`src/rtl/edge_threshold_if.sv`:
```
// Word-addressed single-port memory bus shared by the thresholding engine and its memory.
// The engine drives the request side; the memory returns dataR one cycle after a read.
interface edge_threshold_if;
  logic [15:0] addr;
  logic [31:0] dataR;
  logic [31:0] dataW;
  logic        en;
  logic        we;

  modport master (output addr, output dataW, output en, output we, input dataR);
  modport slave  (input addr, input dataW, input en, input we, output dataR);
endinterface

```
`src/rtl/edge_threshold.sv`:
```
// In-place binarisation of a packed 8-bit edge image: each 32-bit word is read, its four
// pixels are thresholded to 8'hFF/8'h00, and the word is written back to the same address.
module edge_threshold #(
  parameter int SRC_BASE = 25344,
  parameter int NWORDS   = 25344
) (
  input  logic                 clk,
  input  logic                 reset,
  edge_threshold_if.master     mem,
  input  logic                 start,
  input  logic [7:0]           threshold,
  output logic                 finish,
  output logic [16:0]          edge_count
);

  localparam logic [15:0] BASE16 = 16'(SRC_BASE);
  localparam logic [15:0] LAST   = 16'(NWORDS - 1);

  typedef enum logic [1:0] {IDLE, RD, WR, DONE} state_t;

  state_t      state_q, state_d;
  logic [15:0] index_q, index_d;
  logic [7:0]  thr_q, thr_d;
  logic [16:0] count_q, count_d;

  logic [31:0] binW;
  logic [2:0]  hits;

  always_ff @(posedge clk or negedge reset) begin
    if (!reset) begin
      state_q <= IDLE;
      index_q <= '0;
      thr_q   <= '0;
      count_q <= '0;
    end else begin
      state_q <= state_d;
      index_q <= index_d;
      thr_q   <= thr_d;
      count_q <= count_d;
    end
  end

  // Read data is only meaningful in WR, where it holds the word fetched during RD.
  always_comb begin
    binW = '0;
    hits = '0;
    for (int k = 0; k < 4; k++) begin
      if (mem.dataR[8*k +: 8] > thr_q) begin
        binW[8*k +: 8] = 8'hFF;
        hits           = hits + 3'd1;
      end
    end
  end

  always_comb begin
    state_d = state_q;
    index_d = index_q;
    thr_d   = thr_q;
    count_d = count_q;
    unique case (state_q)
      IDLE: begin
        if (start) begin
          thr_d   = threshold;
          index_d = '0;
          count_d = '0;
          state_d = RD;
        end
      end
      RD: state_d = WR;
      WR: begin
        count_d = count_q + {14'd0, hits};
        if (index_q == LAST) begin
          state_d = DONE;
        end else begin
          index_d = index_q + 16'd1;
          state_d = RD;
        end
      end
      DONE: begin
        if (!start) state_d = IDLE;
      end
      default: state_d = IDLE;
    endcase
  end

  // Bus outputs decode only registered state, so they never follow dataR except dataW in WR.
  always_comb begin
    mem.en    = (state_q == RD) || (state_q == WR);
    mem.we    = (state_q == WR);
    mem.addr  = mem.en ? (BASE16 + index_q) : 16'd0;
    mem.dataW = (state_q == WR) ? binW : 32'd0;
    finish    = (state_q == DONE);
  end

  assign edge_count = count_q;

endmodule
```
`src/flat_wrapper.sv`:
```
// flat-port wrapper written by rule: the top's interface ports become plain ports
module edge_threshold_flat 
#(
  parameter int SRC_BASE = 25344,
  parameter int NWORDS   = 25344
)
  (clk, reset, start, threshold, finish, edge_count, mem_addr, mem_dataW, mem_en, mem_we, mem_dataR);
  edge_threshold_if mem_i ();
  input  logic clk;
  input  logic reset;
  input  logic start;
  input  logic [7:0] threshold;
  output logic finish;
  output logic [16:0] edge_count;
  output wire logic [$bits(mem_i.addr)-1:0] mem_addr;
  output wire logic [$bits(mem_i.dataW)-1:0] mem_dataW;
  output wire logic [$bits(mem_i.en)-1:0] mem_en;
  output wire logic [$bits(mem_i.we)-1:0] mem_we;
  input wire logic [$bits(mem_i.dataR)-1:0] mem_dataR;
  assign mem_addr = mem_i.addr;
  assign mem_dataW = mem_i.dataW;
  assign mem_en = mem_i.en;
  assign mem_we = mem_i.we;
  assign mem_i.dataR = mem_dataR;
  edge_threshold #(.SRC_BASE(SRC_BASE), .NWORDS(NWORDS)) u_core (.clk(clk), .reset(reset), .mem(mem_i), .start(start), .threshold(threshold), .finish(finish), .edge_count(edge_count));
endmodule
```
`config.mk`:
```
export PLATFORM = ihp-sg13g2
export DESIGN_NAME = edge_threshold_flat
export DESIGN_NICKNAME = d
export VERILOG_FILES = /design/src/rtl/edge_threshold_if.sv /design/src/rtl/edge_threshold.sv /design/src/flat_wrapper.sv
export SDC_FILE = /design/constraint.sdc
export NUM_CORES = 1
export LEC_CHECK = 0
export BUFFER_PORTS_ARGS = -buffer_cell sg13g2_buf_4
export CAP_MARGIN = 30
export CORE_UTILIZATION = 59
export CTS_CLUSTER_SIZE = 6
export DETAILED_ROUTE_END_ITERATION = 8
export PLACE_DENSITY = 0.88
export REMOVE_ABC_BUFFERS = 1
export SKIP_CTS_REPAIR_TIMING = 1
export SYNTH_ARGS = -nofsm -noshare
export SYNTH_HDL_FRONTEND = slang
export SYNTH_SLANG_ARGS = --single-unit
```
`constraint.sdc`:
```
create_clock -name clk -period 5.57 [get_ports clk]
set_clock_uncertainty 0.2 [all_clocks]
set_input_delay 0.557 -clock clk [delete_from_list [all_inputs] [get_ports clk]]
set_output_delay 0.557 -clock clk [all_outputs]
set_load 0.05 [all_outputs]
```
* After elaboration in Yosys (flattened, before gate mapping) *
Cells that the tools add are included.

operators by class
  add/subtract/negate cells = 6
  order comparisons = 4
  equal/unequal tests = 7
  multiplexer cells = 19
  reductions and logical operators = 7

operators with widths
  operator                                                            number
  16-bit 2-to-1 mux                                                   3
  17-bit case mux with 2 select lines                                 1
  8-bit > comparator                                                  4
  32-bit 2-to-1 mux                                                   1
  8-bit 2-to-1 mux                                                    4
  16-bit case mux with 2 select lines                                 1
  17-bit by 3-bit adder with 17-bit output                            1
  17-bit 2-to-1 mux                                                   1
  15-bit by 16-bit adder with 16-bit output (first input constant)    1
  16-bit by 1-bit adder with 16-bit output (second input constant)    1
  16-bit by 15-bit == test with 1-bit output (second input constant)  1
  3-bit 2-to-1 mux                                                    3
  2-bit case mux with 4 select lines                                  1
  3-bit by 1-bit adder with 3-bit output (second input constant)      2
  2-bit 2-to-1 mux                                                    3
  2-bit inequality test (second input constant)                       3
  2-bit AND reduction                                                 3
  2-bit == test (second input constant)                               2
  3-bit AND reduction                                                 1
  1-bit by 1-bit adder with 2-bit output (second input constant)      1
  2-bit by 1-bit == test with 1-bit output (second input constant)    1
  2-bit logical NOT                                                   1
  2-bit nonzero test                                                  1
  1-bit logical OR                                                    1
  1-bit 2-to-1 mux                                                    1

storage, ports and cells
  register bits = 43
  output and inout port bits = 68

* Logic depth before layout (Yosys ltp) *
  depth after elaboration = 10
  gate-level depth with buffers = 13

* Least setup slack after synthesis *
No wires, ideal clock.

  path kind = input-to-output
  start point = input port mem_dataR[24]
  end point = output port mem_dataW[25]
  arrival = 1.991 ns
  required time = 4.813 ns
  slack = 2.822 ns
  stages on the path = 8
  cells stage by stage = nor2b_2 > a221oi_1 > a221oi_1 > o21ai_1 > a21oi_1 > nor2_1 > nor2_1 > buf_1

between the ends
  cells in the longest elaborated chain, start to end = 3

ends and longest elaborated chain
  element             line                  text
  from (decl)         flat_wrapper.sv:19    input wire logic [$bits(mem_i.dataR)-1:0] mem_dataR;
  8-bit > comparator  edge_threshold.sv:48  if (mem.dataR[8*k +: 8] > thr_q) begin
  8-bit 2-to-1 mux    edge_threshold.sv:48
  32-bit 2-to-1 mux   edge_threshold.sv:91  mem.dataW = (state_q == WR) ? binW : 32'd0;
  to (decl)           flat_wrapper.sv:16    output wire logic [$bits(mem_i.dataW)-1:0] mem_dataW;

Every way passes these cells.

* Worst setup path in the final report *
  start point = input port mem_dataR[26]
  end point = output port mem_dataW[28]

Same word-level chain as after synthesis.

==> impl_metrics.yaml <==
min_path:
  holdCritPathClass: "register to register"
route:
  wl_metal2_um: 7582
  ant_nets: 0
  viasPerCell: 5.903
  routed_wl_um: 13760
  wl_per_cell_um: 23.93
  dr.pass1.iters: 4
  metal3_length_um: 5694
  drc_errors: 0
  vias: 3394
  wl_metal4_um: 481
  highest_layer: "Metal4"
  drt-initial-drc-count: 313
power_and_ir_drop:
  p_leak_nw: 233.7
  clockPowerShare_pct: 13.2
  irDropWorstVdd_uv: 2773
  sw_frac_of_total_pct: 33.02
  p_int_mw: 0.6763
  pwr-share-comb_pct: 34.4
  pwr-share-seq_pct: 52.4
  powerDensity_nw_per_um2: 130.7
  switchingPower_mw: 0.3336
logic_synthesis:
  avgSynthCellArea_um2: 13.39
  ys_ff_latch: 43
  yosys_most_used_dff: "dfrbpq_1"
  ys_seq_area_share_pct: 32.83
  synth_area_um2: 6416
  synth_cell_type_count: 37
  synthesis.instances: 479
  yosysWarnings: 1
timing:
  fin_setup_tns_ns: 0
  fmax_ghz: 0.3570
  setup_viol: 0
  finalHoldViolCount: 0
  period_minus_slack_ns: 2.801
  drv_slew: 0
  drv_fanout: 0
  setup_ws_ns: 2.769
  maxSlewHeadroom_pct: 81.45
  whs_ns: 0.1274
  fin_crit_sh_pct: 50.29
  tightest_slew_ns: 0.4652
  rsz0062_at_grt: "no"
worst_setup_path:
  cp.required_ns: 4.81
  r2r_slack_ns: 3.10
  cp_slowest_cell: "nor2_1"
  r2r_start: "u_core.thr_q[1]$_DFFE_PN0P_"
  worst-path-max-fanout: 8
  crit_chain: "buf_4, nand2b_1, nand2_1, a221oi_1, o21ai_1, a21oi_1, nor2_1, nor2_1, buf_4"
  cp.depth: 9
  r2r_end: "u_core.edge_count[2]$_DFFE_PN0P_"
  cp.arrival_ns: 2.04
  critical_path.top_delay_family: "compound AO/OA/AOI/OAI gates"
  cpPeakStageDelay_ns: 0.29
  reg2reg_depth: 12
  setup.worst_path.start: "mem_dataR[26]"
  endpoint: "mem_dataW[28]"
  crit_type: "input pin to output port"
  critPathBufInv: 2
  startpoint_type: "input pin"
  cp-end-kind: "output port"
floorplan:
  core_um2: 10580
  dieArea_um2: 19400
  placementRows: 27
  die_w_um: 139.3
  fp.dieH_um: 139.3
  initial_core_util_pct: 60.63
  taps: 0
  ios: 111
placement:
  gp_congestion: 0.5348
  dp_hpwl_um: 11490
  dp_slack_ns: 2.790
  io_buffer_count: 110
  dp.cells: 561
cts:
  clockBufferDepth: 2
  tritoncts: "built"
  cts_buffers: 9
  cts-root-buf: "buf_4"
  clock-sinks: 43
  cts_htree_levels: 3
  clk_latency_ns: 0.22
  clk_pin_slew_worst_paths_ns: 0.04
grt:
  grt_pass1_wl_um: 22240
  overflow: 0
  grt_antenna_before_repair: 0
  grt_pass1_vias: 3434
  grt_max_degree: 9
  grt.total_usage_pct: 9.786
layout:
  nFillCells: 507
  fin_nets: 615
  drive_above_1_share_pct: 23.30
  diodes: 0
  stdcell_count: 575
  fin_util_pct: 73.01
  area_delta_synth_final_pct: 20.42
run:
  maxCapViolations: 0
outcome:
  status: "finished clean"
-- cells by family after synthesis --
| group | count (synthesis) | synth area share [%] |
|---|---|---|
| XOR/XNOR | 36 | 8.145 |
| AND/OR/NAND/NOR | 218 | 30.77 |
| buffers and inverters | 87 | 12.87 |
| flip-flops | 43 | 32.83 |
| AO/OA/AOI/OAI | 92 | 14.53 |
| multiplexers | 3 | 0.8484 |
-- power by group through the flow --
stage	clock, mW	combinational, mW	sequential (mW)
floorplan	0	0.114	0.619
global placement	0	0.339	0.532
detailed placement	0	0.348	0.534
CTS	0.135	0.349	0.530
global route	0.146	0.377	0.537
finish	0.133	0.348	0.529
-- through the flow --
step           instance area (um2)  total power, mW
2_1_floorplan                 5768           0.7338
6_report                      7726            1.010
5_1_grt                       7726            1.061
3_3_place_gp                  7568           0.8710
3_5_place_dp                  7568           0.8827
4_1_cts                       7726            1.014
-- cell usage in the layout (no fill, tap or decap), types with 2 or more instances in the layout --
master | Yosys | layout
nand2b_1 | 20 | 20
dfrbpq_1 | 43 | 43
buf_1 | 39 | 28
nand4_1 | 10 | 10
nor4_2 | 2 | 2
nand3_1 | 21 | 21
and3_1 | 5 | 5
xnor2_1 | 19 | 19
nand2_1 | 45 | 45
o21ai_1 | 51 | 51
xor2_1 | 17 | 17
buf_4 | 4 | 119
and2_1 | 24 | 24
a221oi_1 | 9 | 9
nand3b_1 | 2 | 2
nor2b_1 | 15 | 15
inv_1 | 28 | 33
a21o_1 | 8 | 8
and4_1 | 3 | 3
nor3_1 | 12 | 12
or4_1 | 2 | 2
mux2_1 | 3 | 3
inv_2 | 2 | 2
a21oi_1 | 17 | 17
a22oi_1 | 5 | 5
a21o_2 | 2 | 2
nor2_1 | 43 | 43
nor4_1 | 5 | 5
or4_2 | 5 | 5
-- final cells by class --
cell class | instances | area [um2] | area share (%)
clock inverters | 5 | 27.22 | 0.3523
flip-flops and latches | 43 | 2107 | 27.27
clock buffers | 9 | 130.6 | 1.691
multi-input cells | 349 | 3484 | 45.09
inverters | 31 | 177.8 | 2.302
repair buffers | 138 | 1800 | 23.30
-- Yosys cell counts, drive strengths merged (12+ instances only) --
cell / number / area, um2
a21oi: 17 / 154.2
and2: 24 / 217.7
buf: 56 / 647.7
dfrbpq: 43 / 2107
inv: 31 / 177.8
nand2: 45 / 326.6
nand2b: 20 / 181.4
nand3: 21 / 190.5
nor2: 43 / 312.1
nor2b: 16 / 148.8
nor3: 12 / 108.9
o21ai: 51 / 462.7
xnor2: 19 / 275.8
xor2: 17 / 246.8
-- flip-flops by register name (all words and copies together) (netlist names) --
register	cells
u_core.state_q	2
u_core.thr_q	8
u_core.edge_count	17
u_core.index_q	16
-- worst min path at each step --
stage                                            from                                 to  slack [ns]  cells after the start
global route        u_core.edge_count[16]$_DFFE_PN0P_  u_core.edge_count[16]$_DFFE_PN0P_        0.16                      1
detailed placement  u_core.edge_count[16]$_DFFE_PN0P_  u_core.edge_count[16]$_DFFE_PN0P_        0.12                      1
CTS                 u_core.edge_count[16]$_DFFE_PN0P_  u_core.edge_count[16]$_DFFE_PN0P_        0.13                      1
global placement    u_core.edge_count[16]$_DFFE_PN0P_  u_core.edge_count[16]$_DFFE_PN0P_        0.10                      1
floorplan               u_core.index_q[1]$_DFFE_PN0P_      u_core.index_q[1]$_DFFE_PN0P_        0.08                      2
finish              u_core.edge_count[16]$_DFFE_PN0P_  u_core.edge_count[16]$_DFFE_PN0P_        0.13                      1
-- layer usage --
layer / global-route usage, % / up-vias
Metal5: 0 / -
Metal4: 0.2894 / 0
Metal3: 14.04 / 81
Metal2: 26.44 / 1510
Metal1: - / 1803
-- worst reg2reg max path, stage delays in order, from the launching register on --
cell,delay [ns]
dfrbpq_1,0.26
inv_1,0.12
a221oi_1,0.15
a221oi_1,0.12
o21ai_1,0.25
a21o_2,0.18
nand3_1,0.11
a21o_1,0.15
a221oi_1,0.20
buf_1,0.20
buf_1,0.19
a21o_2,0.15
a21o_1,0.09
No activity file was read; power rests on OpenSTA's default activity.
